This run uses the IHP SG13G2 PDK with a modified .lib file. The gates' delay, capacitance and power values were changed, so the results differ from those of the original IHP SG13G2. The other PDK files (.lef, .gds, wire RC) are unchanged.

<file path="src/rtl/mux_nto1_pipe_pkg.sv">
`default_nettype none
// ============================================================================
// Module      : mux_nto1_pipe_pkg
// Description : Shared defaults and skid-buffer state encoding for mux_nto1_pipe.
// Revision    : 1.0 - initial release
// ============================================================================
package mux_nto1_pipe_pkg;

    localparam int unsigned c_def_width     = 32;
    localparam int unsigned c_def_num_in    = 4;
    localparam int unsigned c_def_sel_w     = 2;
    localparam logic [31:0] c_def_oor_value = 32'h0000_0000;

    typedef enum logic [1:0] {
        EMPTY = 2'd0,
        ONE   = 2'd1,
        FULL  = 2'd2
    } buf_state_t;

endpackage
`default_nettype wire

</file>
<file path="src/rtl/mux_nto1_pipe_skid_buffer_2.sv">
`default_nettype none
// ============================================================================
// Module      : skid_buffer_2
// Description : Two-entry valid/ready buffer (main + skid register) with flush.
// Revision    : 1.0 - initial release
// ============================================================================
module skid_buffer_2
    import mux_nto1_pipe_pkg::*;
#(
    parameter int unsigned WIDTH = c_def_width
) (
    input  logic             Clk,
    input  logic             Reset,
    input  logic             flush,
    input  logic [WIDTH-1:0] in_data,
    input  logic             in_valid,
    output logic             in_ready,
    output logic [WIDTH-1:0] out_data,
    output logic             out_valid,
    input  logic             out_ready
);

    buf_state_t       r_state;
    buf_state_t       w_state_nxt;
    logic [WIDTH-1:0] r_main;
    logic [WIDTH-1:0] r_skid;
    logic             w_accept;
    logic             w_drain;
    logic             w_load_main_in;
    logic             w_load_main_skid;
    logic             w_load_skid;

    assign in_ready  = !Reset && (r_state != FULL);
    assign out_valid = (r_state != EMPTY);
    assign out_data  = r_main;
    assign w_accept  = in_valid && in_ready;
    assign w_drain   = out_valid && out_ready;

    always_comb begin
        w_state_nxt      = r_state;
        w_load_main_in   = 1'b0;
        w_load_main_skid = 1'b0;
        w_load_skid      = 1'b0;
        if (flush) begin
            w_state_nxt = EMPTY;
        end else begin
            case (r_state)
                EMPTY: begin
                    if (w_accept) begin
                        w_state_nxt    = ONE;
                        w_load_main_in = 1'b1;
                    end
                end
                ONE: begin
                    case ({w_accept, w_drain})
                        2'b11: w_load_main_in = 1'b1;
                        2'b10: begin
                            w_state_nxt = FULL;
                            w_load_skid = 1'b1;
                        end
                        2'b01: w_state_nxt = EMPTY;
                        default: w_state_nxt = ONE;
                    endcase
                end
                FULL: begin
                    // in_ready is low here, so only a drain can move the state
                    if (w_drain) begin
                        w_state_nxt      = ONE;
                        w_load_main_skid = 1'b1;
                    end
                end
                default: w_state_nxt = EMPTY;
            endcase
        end
    end

    always_ff @(posedge Clk) begin
        if (Reset) begin
            r_state <= EMPTY;
            r_main  <= '0;
            r_skid  <= '0;
        end else begin
            r_state <= w_state_nxt;
            if (w_load_main_in) begin
                r_main <= in_data;
            end else if (w_load_main_skid) begin
                r_main <= r_skid;
            end
            if (w_load_skid) begin
                r_skid <= in_data;
            end
        end
    end

endmodule
`default_nettype wire

</file>
<file path="src/rtl/mux_nto1_pipe.sv">
`default_nettype none
// ============================================================================
// Module      : mux_nto1_pipe
// Description : Registered N-to-1 word selector with valid/ready skid buffering,
//               out-of-range select detection and flush.
//               MUXSEL_ERR_CNT_EN adds a saturating sel_err_cnt output.
// Revision    : 1.0 - initial release
// ============================================================================
module mux_nto1_pipe
    import mux_nto1_pipe_pkg::*;
#(
    parameter int unsigned      WIDTH     = c_def_width,
    parameter int unsigned      NUM_IN    = c_def_num_in,
    parameter int unsigned      SEL_W     = c_def_sel_w,
    parameter logic [WIDTH-1:0] OOR_VALUE = WIDTH'(c_def_oor_value)
) (
    input  logic                    Clk,
    input  logic                    Reset,
    input  logic [NUM_IN*WIDTH-1:0] in_data,
    input  logic [SEL_W-1:0]        sel,
    input  logic                    in_valid,
    output logic                    in_ready,
    input  logic                    flush,
    output logic [WIDTH-1:0]        out_data,
    output logic                    out_valid,
    input  logic                    out_ready,
    output logic                    sel_err,
    output logic                    sel_err_sticky
`ifdef MUXSEL_ERR_CNT_EN
    ,
    output logic [7:0]              sel_err_cnt
`endif
);

    logic [WIDTH-1:0] w_word;
    logic             w_oor;
    logic             w_accept;
    logic             r_sel_err;
    logic             r_sel_err_sticky;

    always_comb begin
        w_word = OOR_VALUE;
        for (int i = 0; i < int'(NUM_IN); i++) begin
            if (32'(sel) == 32'(i)) begin
                w_word = in_data[i*WIDTH +: WIDTH];
            end
        end
    end

    assign w_oor    = (32'(sel) >= NUM_IN);
    assign w_accept = in_valid && in_ready;

    skid_buffer_2 #(
        .WIDTH (WIDTH)
    ) u_skid (
        .Clk       (Clk),
        .Reset     (Reset),
        .flush     (flush),
        .in_data   (w_word),
        .in_valid  (in_valid),
        .in_ready  (in_ready),
        .out_data  (out_data),
        .out_valid (out_valid),
        .out_ready (out_ready)
    );

    // Error flags follow the accept, not the buffer, so a flushed word still reports
    always_ff @(posedge Clk) begin
        if (Reset) begin
            r_sel_err        <= 1'b0;
            r_sel_err_sticky <= 1'b0;
        end else begin
            r_sel_err <= w_accept && w_oor;
            if (w_accept && w_oor) begin
                r_sel_err_sticky <= 1'b1;
            end
        end
    end

    assign sel_err        = r_sel_err;
    assign sel_err_sticky = r_sel_err_sticky;

`ifdef MUXSEL_ERR_CNT_EN
    logic [7:0] r_err_cnt;

    always_ff @(posedge Clk) begin
        if (Reset) begin
            r_err_cnt <= 8'd0;
        end else if (r_sel_err && (r_err_cnt != 8'hFF)) begin
            r_err_cnt <= r_err_cnt + 8'd1;
        end
    end

    assign sel_err_cnt = r_err_cnt;
`endif

endmodule
`default_nettype wire

</file>
<file path="config.mk">
export PLATFORM = ihp-sg13g2
export DESIGN_NAME = mux_nto1_pipe
export DESIGN_NICKNAME = d
export VERILOG_FILES = /design/src/rtl/mux_nto1_pipe_pkg.sv /design/src/rtl/mux_nto1_pipe_skid_buffer_2.sv /design/src/rtl/mux_nto1_pipe.sv
export SDC_FILE = /design/constraint.sdc
export NUM_CORES = 1
export LEC_CHECK = 0
export ABC_AREA = 1
export BUFFER_PORTS_ARGS = -buffer_cell sg13g2_buf_1
export CORE_ASPECT_RATIO = 1.25
export CORE_UTILIZATION = 48
export DETAILED_ROUTE_END_ITERATION = 7
export HOLD_SLACK_MARGIN = 0.03
export LIB_FILES = /design/modified/sg13g2_stdcell_typ_1p20V_25C.lib
export PLACE_DENSITY = 0.79
export SYNTH_ARGS = -nofsm -noshare
export SYNTH_HDL_FRONTEND = slang
export SYNTH_SLANG_ARGS = --single-unit
</file>
<file path="constraint.sdc">
create_clock -name Clk -period 1.4 [get_ports Clk]
set_input_delay 0.07 -clock Clk [delete_from_list [all_inputs] [get_ports Clk]]
set_output_delay 0.07 -clock Clk [all_outputs]
set_load 0.005 [all_outputs]
</file>
<file path="ihp-sg13g2_excerpts/config.mk">
# Some lines of ihp-sg13g2/config.mk
# The design's config.mk overrides what is set with ?=.
export DONT_USE_CELLS += \
sg13g2_lgcp_1 \
sg13g2_sighold \
sg13g2_slgcp_1 \
sg13g2_dfrbp_2
export IO_PLACER_V ?= Metal2
export IO_PLACER_H ?= Metal3
export MIN_ROUTING_LAYER    ?= Metal2
export MAX_ROUTING_LAYER    ?= Metal5
</file>
<file path="ihp-sg13g2_excerpts/tech.lef">
# Some lines of ihp-sg13g2/lef/sg13g2_tech.lef
LAYER Metal1
  TYPE ROUTING ;
  DIRECTION HORIZONTAL ;
  PITCH 0.42 ;
  WIDTH 0.16 ;
END Metal1
LAYER Metal2
  TYPE ROUTING ;
  DIRECTION VERTICAL ;
  PITCH 0.48 ;
  WIDTH 0.20 ;
END Metal2
LAYER Metal3
  TYPE ROUTING ;
  DIRECTION HORIZONTAL ;
  PITCH 0.42 ;
  WIDTH 0.20 ;
END Metal3
LAYER Metal4
  TYPE ROUTING ;
  DIRECTION VERTICAL ;
  PITCH 0.48 ;
  WIDTH 0.20 ;
END Metal4
LAYER Metal5
  TYPE ROUTING ;
  DIRECTION HORIZONTAL ;
  PITCH 0.42 ;
  WIDTH 0.20 ;
END Metal5
# Some lines of ihp-sg13g2/lef/sg13g2_stdcell.lef
SITE CoreSite
  CLASS CORE ;
  SIZE 0.48 BY 3.78 ;
END CoreSite
</file>
<file path="ihp-sg13g2_excerpts/setRC.tcl">
# Some lines of ihp-sg13g2/setRC.tcl
# Resistance in kohm and capacitance in pF, per um of wire. Final timing uses extracted values instead.
set_layer_rc -layer Metal2 -resistance 2.53519E-03 -capacitance 1.69121E-04
set_layer_rc -layer Metal3 -resistance 1.54329E-03 -capacitance 1.82832E-04
set_layer_rc -layer Metal4 -resistance 6.31424E-04 -capacitance 1.66454E-04
set_layer_rc -layer Metal5 -resistance 6.84051E-04 -capacitance 8.57431E-05
set_wire_rc -signal -resistance 2.07259E-03 -capacitance 1.73072E-04
set_wire_rc -clock -resistance 2.48603E-03 -capacitance 1.44812E-04
</file>
<file path="ihp-sg13g2_excerpts/modified/cells.lib">
/* modified .lib: these are not the original PDK's values */
/* An excerpt, not the whole library; the values are the modified ones that the flow read. Cells:
   for some kinds of gate, the type with the most instances after synthesis of run 1. It also covers
   part of the worst setup path after layout of run 1. Some of that path's arcs have their delay
   table, with only the index points near the path's slews and loads. The other tables are samples,
   cut to their first index points. Everything else is left out. */
/* /design/modified/sg13g2_stdcell_typ_1p20V_25C.lib (modified) */
library (sg13g2_stdcell_typ_1p20V_25C) {
  delay_model : table_lookup;
  capacitive_load_unit (1,pf);
  leakage_power_unit : "1pW";
  time_unit : "1ns";
  voltage_unit : "1V";
  nom_voltage : 1.2;
  power_lut_template (POWER_7x7ds1) {
    variable_1 : input_transition_time;
    variable_2 : total_output_net_capacitance;
  }
  lu_table_template (TIMING_DELAY_7x7ds1) {
    variable_1 : input_net_transition;
    variable_2 : total_output_net_capacitance;
  }
  power_lut_template (passive_POWER_7x1ds1) {
    variable_1 : input_transition_time;
  }
  cell (sg13g2_a21oi_1) {
    area : 9.072;
    cell_leakage_power : 65.2519;
    pin (Y) {
      direction : "output";
      function : "!((A1*A2)+B1)";
      timing () {
        related_pin : "A1";
        timing_sense : negative_unate;
        timing_type : combinational;
        cell_rise (TIMING_DELAY_7x7ds1) {
          index_1 ("0.0186, 0.0966, 0.174");
          index_2 ("0.001, 0.0234");
          values ( \
            "0.0670816, 0.255545", \
            "0.103886, 0.301962", \
            "0.124033, 0.340986" \
          );
        }
      }
    }
    pin (A1) {
      direction : "input";
      capacitance : 0.00232072;
    }
    pin (A2) {
      direction : "input";
      capacitance : 0.00234811;
    }
    pin (B1) {
      direction : "input";
      capacitance : 0.00221628;
    }
  }
  cell (sg13g2_and2_1) {
    area : 9.072;
    cell_leakage_power : 78.4377;
    pin (X) {
      direction : "output";
      function : "(A*B)";
      timing () {
        related_pin : "A";
        timing_sense : positive_unate;
        timing_type : combinational;
        cell_rise (TIMING_DELAY_7x7ds1) {
          index_1 ("0.0186, 0.0966");
          index_2 ("0.001, 0.0234");
          values ( \
            "0.078894, 0.160748", \
            "0.1172, 0.200212" \
          );
        }
      }
    }
    pin (A) {
      direction : "input";
      capacitance : 0.00259341;
    }
    pin (B) {
      direction : "input";
      capacitance : 0.00258684;
    }
  }
  cell (sg13g2_buf_2) {
    area : 9.072;
    cell_leakage_power : 85.3261;
    pin (X) {
      direction : "output";
      function : "A";
      timing () {
        related_pin : "A";
        timing_sense : positive_unate;
        timing_type : combinational;
        cell_rise (TIMING_DELAY_7x7ds1) {
          index_1 ("0.0966, 0.174, 0.3294");
          index_2 ("0.001, 0.0468");
          values ( \
            "0.0972487, 0.171312", \
            "0.122442, 0.198046", \
            "0.158904, 0.238906" \
          );
        }
      }
    }
    pin (A) {
      direction : "input";
      capacitance : 0.00298596;
    }
  }
  cell (sg13g2_dfrbpq_1) {
    area : 48.9888;
    cell_leakage_power : 255.258;
    pin (Q) {
      direction : "output";
      function : "IQ";
    }
    pin (CLK) {
      direction : "input";
      capacitance : 0.00318513;
      internal_power () {
        rise_power (passive_POWER_7x1ds1) {
          index_1 ("0.0186, 0.0966, 0.174");
          values ( \
            "0.0082851, 0.00799537, 0.00801517" \
          );
        }
      }
    }
    pin (D) {
      direction : "input";
      capacitance : 0.00163256;
    }
    pin (RESET_B) {
      direction : "input";
      capacitance : 0.00584966;
    }
    ff (IQ,IQN) {
      clear : "RESET_B'";
      clocked_on : "CLK";
      next_state : "D";
    }
  }
  cell (sg13g2_dfrbpq_2) {
    area : 50.8032;
    pin (Q) {
      direction : "output";
      function : "IQ";
      timing () {
        related_pin : "CLK";
        timing_sense : non_unate;
        timing_type : rising_edge;
        cell_fall (TIMING_DELAY_7x7ds1) {
          index_1 ("0.0186, 0.0966");
          index_2 ("0.001, 0.0468, 0.078");
          values ( \
            "0.235182, 0.323128, 0.372561", \
            "0.288166, 0.37601, 0.425497" \
          );
        }
      }
    }
    pin (CLK) {
      direction : "input";
      capacitance : 0.00319592;
    }
    pin (D) {
      direction : "input";
      capacitance : 0.00163677;
    }
    pin (RESET_B) {
      direction : "input";
      capacitance : 0.00590033;
    }
    ff (IQ,IQN) {
      clear : "RESET_B'";
      clocked_on : "CLK";
      next_state : "D";
    }
  }
  cell (sg13g2_inv_1) {
    area : 5.4432;
    cell_leakage_power : 44.1022;
    pin (Y) {
      direction : "output";
      function : "!(A)";
      internal_power () {
        related_pin : "A";
        rise_power (POWER_7x7ds1) {
          index_1 ("0.0186, 0.0966");
          index_2 ("0.001, 0.0234");
          values ( \
            "0.00177649, 0.00228446", \
            "0.00177597, 0.00200169" \
          );
        }
      }
    }
    pin (A) {
      direction : "input";
      capacitance : 0.00229396;
    }
  }
  cell (sg13g2_inv_8) {
    area : 18.144;
    pin (Y) {
      direction : "output";
      function : "!(A)";
      timing () {
        related_pin : "A";
        timing_sense : negative_unate;
        timing_type : combinational;
        cell_rise (TIMING_DELAY_7x7ds1) {
          index_1 ("0.0186, 0.0966, 0.174");
          index_2 ("0.001, 0.1872");
          values ( \
            "0.0217212, 0.112555", \
            "0.039966, 0.16893", \
            "0.0486824, 0.213682" \
          );
        }
      }
    }
    pin (A) {
      direction : "input";
      capacitance : 0.0179606;
    }
  }
  cell (sg13g2_nand2_2) {
    area : 10.8864;
    pin (Y) {
      direction : "output";
      function : "!(A*B)";
      timing () {
        related_pin : "A";
        timing_sense : negative_unate;
        timing_type : combinational;
        cell_fall (TIMING_DELAY_7x7ds1) {
          index_1 ("0.0186, 0.0966, 0.174");
          index_2 ("0.001, 0.0468");
          values ( \
            "0.0402505, 0.186306", \
            "0.0705631, 0.246333", \
            "0.0876661, 0.298472" \
          );
        }
      }
    }
    pin (A) {
      direction : "input";
      capacitance : 0.0062067;
    }
    pin (B) {
      direction : "input";
      capacitance : 0.00634157;
    }
  }
  cell (sg13g2_nand3_1) {
    area : 9.072;
    cell_leakage_power : 45.3361;
    pin (Y) {
      direction : "output";
      function : "!(A*B*C)";
    }
    pin (A) {
      direction : "input";
      capacitance : 0.00319654;
    }
    pin (B) {
      direction : "input";
      capacitance : 0.00334053;
    }
    pin (C) {
      direction : "input";
      capacitance : 0.00330688;
    }
  }
  cell (sg13g2_nor2_1) {
    area : 7.2576;
    cell_leakage_power : 48.9249;
    pin (Y) {
      direction : "output";
      function : "!(A+B)";
    }
    pin (A) {
      direction : "input";
      capacitance : 0.00322312;
    }
    pin (B) {
      direction : "input";
      capacitance : 0.0030942;
    }
  }
  cell (sg13g2_nor2_2) {
    area : 10.8864;
    pin (Y) {
      direction : "output";
      function : "!(A+B)";
      timing () {
        related_pin : "B";
        timing_sense : negative_unate;
        timing_type : combinational;
        cell_rise (TIMING_DELAY_7x7ds1) {
          index_1 ("0.0186, 0.0966, 0.174, 0.3294");
          index_2 ("0.001, 0.0234");
          values ( \
            "0.0506293, 0.161887", \
            "0.0840834, 0.217184", \
            "0.101298, 0.263429", \
            "0.125172, 0.334145" \
          );
        }
      }
    }
    pin (A) {
      direction : "input";
      capacitance : 0.00615152;
    }
    pin (B) {
      direction : "input";
      capacitance : 0.00594058;
    }
  }
  cell (sg13g2_o21ai_1) {
    area : 9.072;
    cell_leakage_power : 86.1152;
    pin (Y) {
      direction : "output";
      function : "!((A1+A2)*B1)";
      timing () {
        related_pin : "A2";
        timing_sense : negative_unate;
        timing_type : combinational;
        cell_fall (TIMING_DELAY_7x7ds1) {
          index_1 ("0.0186, 0.0966");
          index_2 ("0.001, 0.0234, 0.039");
          values ( \
            "0.0373563, 0.126989, 0.187967", \
            "0.0594373, 0.160304, 0.222069" \
          );
        }
      }
      internal_power () {
        related_pin : "B1";
        rise_power (POWER_7x7ds1) {
          index_1 ("0.0186, 0.0966");
          index_2 ("0.001, 0.0234, 0.039");
          values ( \
            "0.00205411, 0.00267701, 0.00266777", \
            "0.00186809, 0.00239073, 0.002438" \
          );
        }
      }
    }
    pin (A1) {
      direction : "input";
      capacitance : 0.00394471;
    }
    pin (A2) {
      direction : "input";
      capacitance : 0.0039085;
    }
    pin (B1) {
      direction : "input";
      capacitance : 0.00375527;
    }
  }
  cell (sg13g2_or2_1) {
    area : 9.072;
    cell_leakage_power : 58.5964;
    pin (X) {
      direction : "output";
      function : "(A+B)";
      timing () {
        related_pin : "A";
        timing_sense : positive_unate;
        timing_type : combinational;
        cell_rise (TIMING_DELAY_7x7ds1) {
          index_1 ("0.0186, 0.0966, 0.174");
          index_2 ("0.001, 0.0234, 0.039");
          values ( \
            "0.0552394, 0.119894, 0.162459", \
            "0.0916598, 0.156827, 0.199444", \
            "0.115147, 0.181167, 0.223743" \
          );
        }
      }
    }
    pin (A) {
      direction : "input";
      capacitance : 0.00202437;
    }
    pin (B) {
      direction : "input";
      capacitance : 0.00188364;
    }
  }
  cell (sg13g2_tiehi) {
    area : 7.2576;
    cell_leakage_power : 27.2911;
    pin (L_HI) {
      direction : "output";
      function : "1";
    }
  }
}
</file>
The following results are with the modified .lib, not the original.
Use of the excerpt's cells after synthesis of run 1
{"lib_cell": "o21ai_1", "count": 195, "area_um2": 1769.0}
{"lib_cell": "inv_1", "count": 134, "area_um2": 729.4}
{"lib_cell": "dfrbpq_1", "count": 66, "area_um2": 3233.3}
{"lib_cell": "nand3_1", "count": 51, "area_um2": 462.7}
{"lib_cell": "nor2_1", "count": 36, "area_um2": 261.3}
{"lib_cell": "nor2_2", "count": 34, "area_um2": 370.1}
{"lib_cell": "and2_1", "count": 31, "area_um2": 281.2}
{"lib_cell": "buf_2", "count": 21, "area_um2": 190.5}
{"lib_cell": "nand2_2", "count": 2, "area_um2": 21.8}
{"lib_cell": "a21oi_1", "count": 2, "area_um2": 18.1}
{"lib_cell": "or2_1", "count": 2, "area_um2": 18.1}
{"lib_cell": "inv_8", "count": 1, "area_um2": 18.1}
{"lib_cell": "tiehi", "count": 1, "area_um2": 7.3}
{"lib_cell": "types not in the excerpt (10)", "count": 88, "area_um2": 865.5}
{"lib_cell": "all cells", "count": 664, "area_um2": 8246.4}

Cell delays on the worst setup path of the routed design of run 1
Extracted parasitics: loads include the wires, and delays are computed at the effective capacitance, not at the whole load.
{"block": "layout_launch", "path_type": "reg-to-reg", "launch_clk_at_ns": 0.3211}
{"lib_cell": "dfrbpq_2", "pins": "CLK to Q", "edges": "rise to fall", "wire_delay_in_ns": 0.0000, "input_transition_ns": 0.0299, "fanout": 3, "output_load_pF": 0.0268, "arc_delay_ns": 0.2922}
{"lib_cell": "inv_8", "pins": "A to Y", "edges": "fall to rise", "wire_delay_in_ns": 0.0004, "input_transition_ns": 0.0755, "fanout": 3, "output_load_pF": 0.0158, "arc_delay_ns": 0.0444}
{"lib_cell": "o21ai_1", "pins": "A2 to Y", "edges": "rise to fall", "wire_delay_in_ns": 0.0000, "input_transition_ns": 0.0339, "fanout": 3, "output_load_pF": 0.0129, "arc_delay_ns": 0.0904}
{"lib_cell": "buf_1", "pins": "A to X", "edges": "fall to fall", "wire_delay_in_ns": 0.0001, "input_transition_ns": 0.0904, "fanout": 1, "output_load_pF": 0.0072, "arc_delay_ns": 0.1024}
{"lib_cell": "nor2_2", "pins": "B to Y", "edges": "fall to rise", "wire_delay_in_ns": 0.0001, "input_transition_ns": 0.0345, "fanout": 2, "output_load_pF": 0.0124, "arc_delay_ns": 0.1160}
{"lib_cell": "nand2_2", "pins": "A to Y", "edges": "rise to fall", "wire_delay_in_ns": 0.0001, "input_transition_ns": 0.1118, "fanout": 3, "output_load_pF": 0.0155, "arc_delay_ns": 0.1316}
{"lib_cell": "nor2_2", "pins": "B to Y", "edges": "fall to rise", "wire_delay_in_ns": 0.0002, "input_transition_ns": 0.1014, "fanout": 2, "output_load_pF": 0.0128, "arc_delay_ns": 0.1562}
{"lib_cell": "buf_2", "pins": "A to X", "edges": "rise to rise", "wire_delay_in_ns": 0.0001, "input_transition_ns": 0.1302, "fanout": 1, "output_load_pF": 0.0140, "arc_delay_ns": 0.1293}
{"lib_cell": "buf_8", "pins": "A to X", "edges": "rise to rise", "wire_delay_in_ns": 0.0003, "input_transition_ns": 0.0446, "fanout": 5, "output_load_pF": 0.0607, "arc_delay_ns": 0.0952}
{"lib_cell": "buf_8", "pins": "A to X", "edges": "rise to rise", "wire_delay_in_ns": 0.0012, "input_transition_ns": 0.0444, "fanout": 6, "output_load_pF": 0.0469, "arc_delay_ns": 0.0895}
{"lib_cell": "o21ai_1", "pins": "A2 to Y", "edges": "rise to fall", "wire_delay_in_ns": 0.0009, "input_transition_ns": 0.0377, "fanout": 1, "output_load_pF": 0.0131, "arc_delay_ns": 0.0926}
{"lib_cell": "nor2_2", "pins": "B to Y", "edges": "fall to rise", "wire_delay_in_ns": 0.0004, "input_transition_ns": 0.1122, "fanout": 1, "output_load_pF": 0.0103, "arc_delay_ns": 0.1451}
{"block": "layout_path_end", "arrival_time_ns": 1.8099, "t_required_ns": 1.5185, "path_slack_ns": -0.2914}

The following results are with the modified .lib, not the original.
==> results list, run 1 <==
- The flow ran to the end, but the final reports show violations.
- Violated checks: fanout limit, setup timing
- Setup slack on the critical path of the routed design comes to -291 ps.
- Routed wl Metal4: 1870 µm
* Vias: 5675
- Count of different cell masters after synthesis: 23
- TritonCTS clock tree: done
- Total number of nets in the final design: 1155
- Reported max-cap violation count: 0
* Starting Density: 49.2%
* Sw power: 1.20 mW
- The number of max-fanout violations in the final report came to 1.
- Final Max Tran Viols: 0
* Vias per std cell: 5.50
- The cell area that synthesis handed to floorplanning was 8250 µm².
- Total detailed-routing wirelength: 25300 µm
* Placement row count: 38
* Final Instance Count excl. Fillers: 1032
- STA classifies the critical path endpoint as a register.
- Setup repair after global routing could not meet its margin everywhere.
- After detailed routing, the average wire length per cell comes to 24.5 µm.
- Synthesis-stage register bit count: 66
* Hold wc startpoint: Reset
* Final worst path period share: 121%
* Sinks on Clock Net: 66
* Commonest cells after routing, fill and taps aside: sg13g2_buf_1, sg13g2_o21ai_1, sg13g2_inv_1, sg13g2_tiehi, sg13g2_dfrbpq_1
* Clk Latency, worst-skew pair: 330 ps
- Clock-pin slew reported for the worst setup and hold paths after clock tree synthesis: 30 ps
* Number of remaining DRC errors: 0
- Pin count of the biggest net entering global routing: 17
- Floorplan die height: 182 µm
- At the worst endpoint, the arrival time is 1810 ps.
* Wire length of the first global-routing pass: 33600 µm
- The die covers 27600 µm².
- Global placement routability congestion: 0.648
- Maximum root-to-sink buffer count: 2
- Compared with the post-synthesis result, the final layout area differs by 49.7%.
* Clock Tree Root: sg13g2_buf_8
- Final-layout setup total negative slack: -11360 ps
- For this floorplan the total number of well-tap instances is 0.
* Number of nets still failing antenna checks after routing: 0
* Launch point of the worst path: u_skid.r_state[1]$_SDFFE_PP0P_
- Metal2 Wirelength: 12800 µm
- Headroom to the max-slew limit: 87.7%
* Type of the tightest min-delay check: input port to register
- Combinational share of power: 13.7%
- In the detailed route, the total length drawn on Metal3 is 10600 µm.
* Number of endpoints with negative hold slack in the final report: 0
- R2r startpoint: u_skid.r_state[1]$_SDFFE_PP0P_
- Internal power: 4.36 mW
- In this run the number of H-tree levels came out at 4.
- Tot Pwr: 5.56 mW
- At the pin with the least slew margin, the transition time is 308 ps.
* Share of the yosys chip area belonging to registers: 39.2%
- In this run the static leakage power is 191 nW.
* Share of post-route cells with drive strength above 1: 17.6%
- Iter 0 DRT Violations: 516
- Setup violations remaining at the end of the flow were counted as 66.
- At the worst endpoint, the required time is 1520 ps.
* Worst hold slack after final layout: 96.4 ps
* Total grt overflow: 0
* Die outline width: 152 µm
* Clock power share: 50.7%
* Maximum VDD drop: 9.88 mV
- The count of buffers added on input and output ports is 168.
* GRT Overall Usage: 10.7%
- In this run, CTS created clock tree buffers numbering 17.
* Highest attainable clock frequency: 591 MHz
- Clock period minus final worst setup slack: 1690 ps
- Placement Setup Slack: -87.1 ps
- Post-synthesis area per instance: 12.4 µm²
- Part of the total power dissipated in sequential elements: 35.6%
* Vias in the first global route: 5149
- In this run the standard cell core region covers 16800 µm².
- The HPWL after detailed placement is 17200 µm.
- Synthesized netlist cell count: 664
- Type of element launching the critical path: register
* Critical Path Fanout Max: 6
* Pwr Density: 450 nW/µm²
* Number of instances in the placed design: 979
* Most common cell after layout, fill and taps aside: sg13g2_buf_1
- Worst Path Class, Setup: register to register
- Yosys warnings: 1
- Initial antenna violation count: 0
* Count of inserted antenna diode cells: 0
* Number of instances on the worst hold path: 4
* Number of search-and-repair iterations in the first detailed-routing pass: 5
* Sw Ratio: 21.6%
- Worst r2r path cells: 11
* Worst setup skew after layout: 8.11 ps
- Number of top-level pins: 171
## through the flow
| step | instance area (µm²) | util [%] |
|---|---|---|
| floorplan | 8730 | - |
| global placement | 10800 | 64.5 |
| detailed placement | 10800 | 64.5 |
| CTS | 12000 | 71.4 |
| global route | 12300 | 73.7 |
| finish | 12300 | 73.7 |
## power by group through the flow
stage	logic (mW)	registers, mW	clock network (mW)
after floorplan	0.352	1.99	0
after global placement	0.633	2.00	0
after detailed placement	0.641	2.00	0
after CTS	0.688	1.98	2.81
after global routing	0.828	1.98	2.92
final	0.760	1.98	2.82
## cells by family (layout without fill, tap and decap cells)
kind of cell           Yosys count  after routing  synth area share (%)
other                            2             68                 0.176
AOI/OAI and AO/OA              197            197                  21.7
buffers and inverters          186            488                  16.0
DFF                             66             66                  39.2
and+or+nand+nor                213            213                  23.0
## synth_stat cells, drive strengths merged
cell type	count	share of area (%)
nor2b	33	3.6
or2	3	0.35
nand3	51	5.6
tiehi	1	0.088
o21ai	195	21
nor2	70	7.7
nand2b	1	0.11
inv	139	9.5
and2	31	3.4
a21oi	2	0.22
dfrbpq	66	39
nand2	24	2.2
buf	47	6.5
tielo	1	0.088
## per-layer routing
layer	GRT usage [%]	up-vias	share of wire, %
Metal2	27.0	2594	51
Metal1	-	2795	-
Metal3	16.6	286	42
Metal5	0	-	0
Metal4	0.379	0	7.4
## flip-flops by register name, summed over array words and instances (netlist names)
name             count
u_skid.out_data     32
u_skid.r_skid       32
u_skid.r_state       2
## final cells by class
cell class	count	area, µm²
fill	736	4410
tie	68	494
timing repair buffer	318	3130
sequential	66	3240
multi-input combinational	410	3800
inverter	139	798
clock buffer	31	876
## critical path, stage by stage (launching register included)
cell and delay, ps:
sg13g2_dfrbpq_2 290, sg13g2_inv_8 40, sg13g2_o21ai_1 90, sg13g2_buf_1 100, sg13g2_nor2_2 120, sg13g2_nand2_2 130
sg13g2_nor2_2 160, sg13g2_buf_2 130, sg13g2_buf_8 100, sg13g2_buf_8 90, sg13g2_o21ai_1 90, sg13g2_nor2_2 150
## path summary, 6_finish.rpt
kind                                                  endpoint  slack, ps
worst min-delay path            u_skid.r_state[1]$_SDFFE_PP0P_        100
worst max-delay path            u_skid.r_skid[25]$_SDFFE_PP0P_       -290
worst min register to register   u_skid.r_skid[6]$_SDFFE_PP0P_        470
worst max register to register  u_skid.r_skid[25]$_SDFFE_PP0P_       -290
## timing repair
action | 4_1_cts | 5_1_grt
hold endpoints to repair | 1 | 0
setup buffers | 16 | 10
pin swaps | 8 | 18
endpoints found under the setup margin | 61 | 66
hold buffers | 1 | 0
gates resized for setup | 38 | 44
Power figures use the tool's default switching activity.
==> run 2, diff against run 1 <==
--- a/config.mk
+++ b/config.mk
@@ -10,9 +10,10 @@
 export CORE_ASPECT_RATIO = 1.25
 export CORE_UTILIZATION = 48
 export DETAILED_ROUTE_END_ITERATION = 7
+export GPL_TIMING_DRIVEN = 0
 export HOLD_SLACK_MARGIN = 0.03
 export LIB_FILES = /design/modified/sg13g2_stdcell_typ_1p20V_25C.lib
-export PLACE_DENSITY = 0.79
+export PLACE_DENSITY_LB_ADDON = 0.2
 export SYNTH_ARGS = -nofsm -noshare
 export SYNTH_HDL_FRONTEND = slang
 export SYNTH_SLANG_ARGS = --single-unit
The following results are with the modified .lib, not the original.
==> run 2 against run 1 <==
The flow still finishes with violations (fanout limit, setup timing); combinational power grew 2%; critical path depth up 1; utilization up 1.8 points; cell area increased by 2.5%; maximum frequency is 2.7% higher; non-clock buffer count fell by 22; wire length is 5.8% higher; clock power hardly changed; cell count decreased by 2.1%; critical path type unchanged; critical endpoint unchanged; highest routed layer unchanged.
==> results list, run 2 (synthesized netlist as in run 1, its figures left out) <==
- Tap cell instance count: 0 (unchanged)
* Pins over their fanout limit: 1 (unchanged)
* Highest attainable clock frequency: 607 MHz (+2.7%)
- The transition at the pin with the smallest max-transition slack was 328 ps (+19.6 ps).
- TritonCTS built the clock tree.
* Area of the core: 16800 µm² (unchanged)
* Worst setup skew after layout: 8.14 ps (+0.0281 ps)
- The number of global-route vias before repair is 5398 (+4.8%).
- The total instance count after detailed placement was 942 (-3.8%).
* Average wire per cell in the routed design: 26.4 µm (+8.1%)
- Data arrival time at the worst-slack endpoint: 1790 ps (-20 ps)
* Pin count of the biggest net entering global routing: 17 (unchanged)
* Final Instance Count excl. Fillers: 1010 (-2.1%)
- The first-pass GRT wire length came to 39100 µm (+16%).
- Vias: 5640 (-0.62%)
* Number of remaining DRC errors: 0 (unchanged)
- The number of top-level design ports is 171 (unchanged).
- The total clock sinks was 66 (unchanged).
- RSZ-0062 raised after global routing: yes
* Placement Setup Slack: -593 ps (-506 ps)
* Violated checks: fanout limit, setup timing
* Total number of nets in the final design: 1133 (-1.9%)
* P&R area growth vs syn: 53.4%
* Final Max Tran Viols: 0 (unchanged)
- Maximum VDD drop: 10.4 mV (+5.3%)
* Vias per std cell: 5.58 (+1.5%)
- Reported max-cap violation count: 0 (unchanged)
- Iter 0 DRT Violations: 511 (-0.97%)
* Starting Density: 49.2% (unchanged)
- The worst-case clock buffer depth is 2 (unchanged).
* GRT Overall Usage: 12.8% (+2.1 points)
* Final setup slack of the worst path: -246 ps (+45.2 ps)
- Buffers plus inverters on the worst setup path: 6 (+1)
- The deepest level of the CTS H-tree is 4 (unchanged).
- Clock period minus final worst setup slack: 1650 ps (-45.2 ps)
* Commonest cells after routing, fill and taps aside: sg13g2_buf_1, sg13g2_o21ai_1, sg13g2_inv_1, sg13g2_tiehi, sg13g2_dfrbpq_1
* Headroom to the max-slew limit: 86.9% (-0.78 points)
- The half-perimeter wire length after placement was 19100 µm (+11%).
- Utilization of the core after routing: 75.5% (+1.8 points)
* Number of endpoints with negative hold slack in the final report: 0 (unchanged)
* Type of element launching the critical path: register
* Number of search-and-repair iterations in the first detailed-routing pass: 5 (unchanged)
* Share of post-route cells with drive strength above 1: 19.4% (+1.8 points)
* Critical path capture point type: register
* Cell family with most CP delay: buffers and inverters
* Global placement routability congestion: 0.661 (+1.9%)
* Total grt overflow: 0 (unchanged)
* Pwr Density: 440 nW/µm² (-2.3%)
- Counting stages on the worst path, the most repeated cell is sg13g2_nor2_2.
* Clock Tree Root: sg13g2_buf_8
- The number of diodes was 0 (unchanged).
* Port-buffer cells: 168 (unchanged)
- Number of nets still failing antenna checks after routing: 0 (unchanged)
- The final count of negative-setup-slack endpoints is 65 (-1.5%).
* Clk Latency, worst-skew pair: 330 ps (about the same)
- The overall die width is 152 µm (unchanged).
- The die area is 27600 µm² (unchanged).
- The signal on the critical path passes through inv_8, o21ai_1, nor2_2, buf_2, nand2_2, nor2_2, buf_8, buf_16, buf_16, buf_1, o21ai_1, nor2_2.
- Placement row count: 38 (unchanged)
* Required time at the endpoint of the critical path: 1540 ps (+20 ps)
- Tot Pwr: 5.57 mW (+0.13%)
* Clock buffers created by TritonCTS: 17 (unchanged)
* Floorplan die height: 182 µm (unchanged)
- Worst Path Class, Setup: register to register
* Clock-pin slew reported for the worst setup and hold paths after clock tree synthesis: 30 ps (about the same)
- The leakage power summed over all cells came to 187 nW (-2.2%).
- Critical Path Fanout Max: 7 (+1)
* Initial antenna violation count: 0 (unchanged)
* Total detailed-routing wirelength: 26700 µm (+5.8%)
* Largest stage delay on the critical path: 300 ps (about the same)
* Final worst path period share: 118% (-3.2 points)
- Among all stages on the critical path, the largest delay is contributed by sg13g2_dfrbpq_2.
- Leaving out fill and tap cells, the most frequent cell in the layout is sg13g2_buf_1.
- The worst hold path belongs to the class input port to register.
* Outcome: complete, but fails checks
==> run 2: layout make-up <==
cell class / count / area, µm²
sequential: 66 / 3240
inverter: 139 / 795
buffer: 45 / 816
multi-input combinational: 410 / 3850
tie: 68 / 494
timing repair buffer: 251 / 2580
clock buffer: 31 / 876
fill: 746 / 4100
==> run 2: final timing paths <==
check	startpoint	to	slack [ps]	depth (start not counted)
worst max-delay path	u_skid.r_state[1]$_SDFFE_PP0P_	u_skid.r_skid[25]$_SDFFE_PP0P_	-250	12
worst min-delay path	Reset	u_skid.r_state[0]$_SDFFE_PP0P_	90	4
worst max register to register	u_skid.r_state[1]$_SDFFE_PP0P_	u_skid.r_skid[25]$_SDFFE_PP0P_	-250	12
worst min register to register	u_skid.r_skid[19]$_SDFFE_PP0P_	u_skid.r_skid[19]$_SDFFE_PP0P_	470	2
==> run 2: metrics by stage <==
stage                     hold slack [ps]  TNS [ps]  instance area [µm²]
after detailed placement              366    -28660                10300
final                                89.1    -10300                12700
after CTS                            35.5     -5660                12300
after global placement                344     -8150                 9950
after floorplan                       237         0                 8730
after global routing                 92.8    -15260                12700
==> run 2: what timing repair did <==
action	in CTS	in global routing
setup endpoints to repair	64	65
cloned	0	0
pin swaps	34	34
gates resized for setup	137	26
hold buffers	1	0
setup buffers	27	16
endpoints found under the hold margin	1	0
==> run 2: report_power, final <==
group	total [mW]	internal [mW]	switching (mW)
Clock	2.82	2.02	0.794
Sequential	1.98	1.96	0.0189
Combinational	0.772	0.381	0.391
==> run 2: metal layers <==
metal | GRT usage [%] | vias up | routed length, µm
Metal1 | - | 2760 | -
Metal2 | 34.9 | 2552 | 13800
Metal3 | 17.6 | 328 | 10600
Metal4 | 0.956 | 0 | 2380
Metal5 | 0 | - | 0
==> run 2: worst register-to-register path: stages, from the launching register on <==
cell	delay, ps
sg13g2_dfrbpq_2	300
sg13g2_inv_8	50
sg13g2_o21ai_1	90
sg13g2_nor2_2	120
sg13g2_buf_2	110
sg13g2_nand2_2	90
sg13g2_nor2_2	160
sg13g2_buf_8	140
sg13g2_buf_16	80
sg13g2_buf_16	70
sg13g2_buf_1	80
sg13g2_o21ai_1	80
sg13g2_nor2_2	90
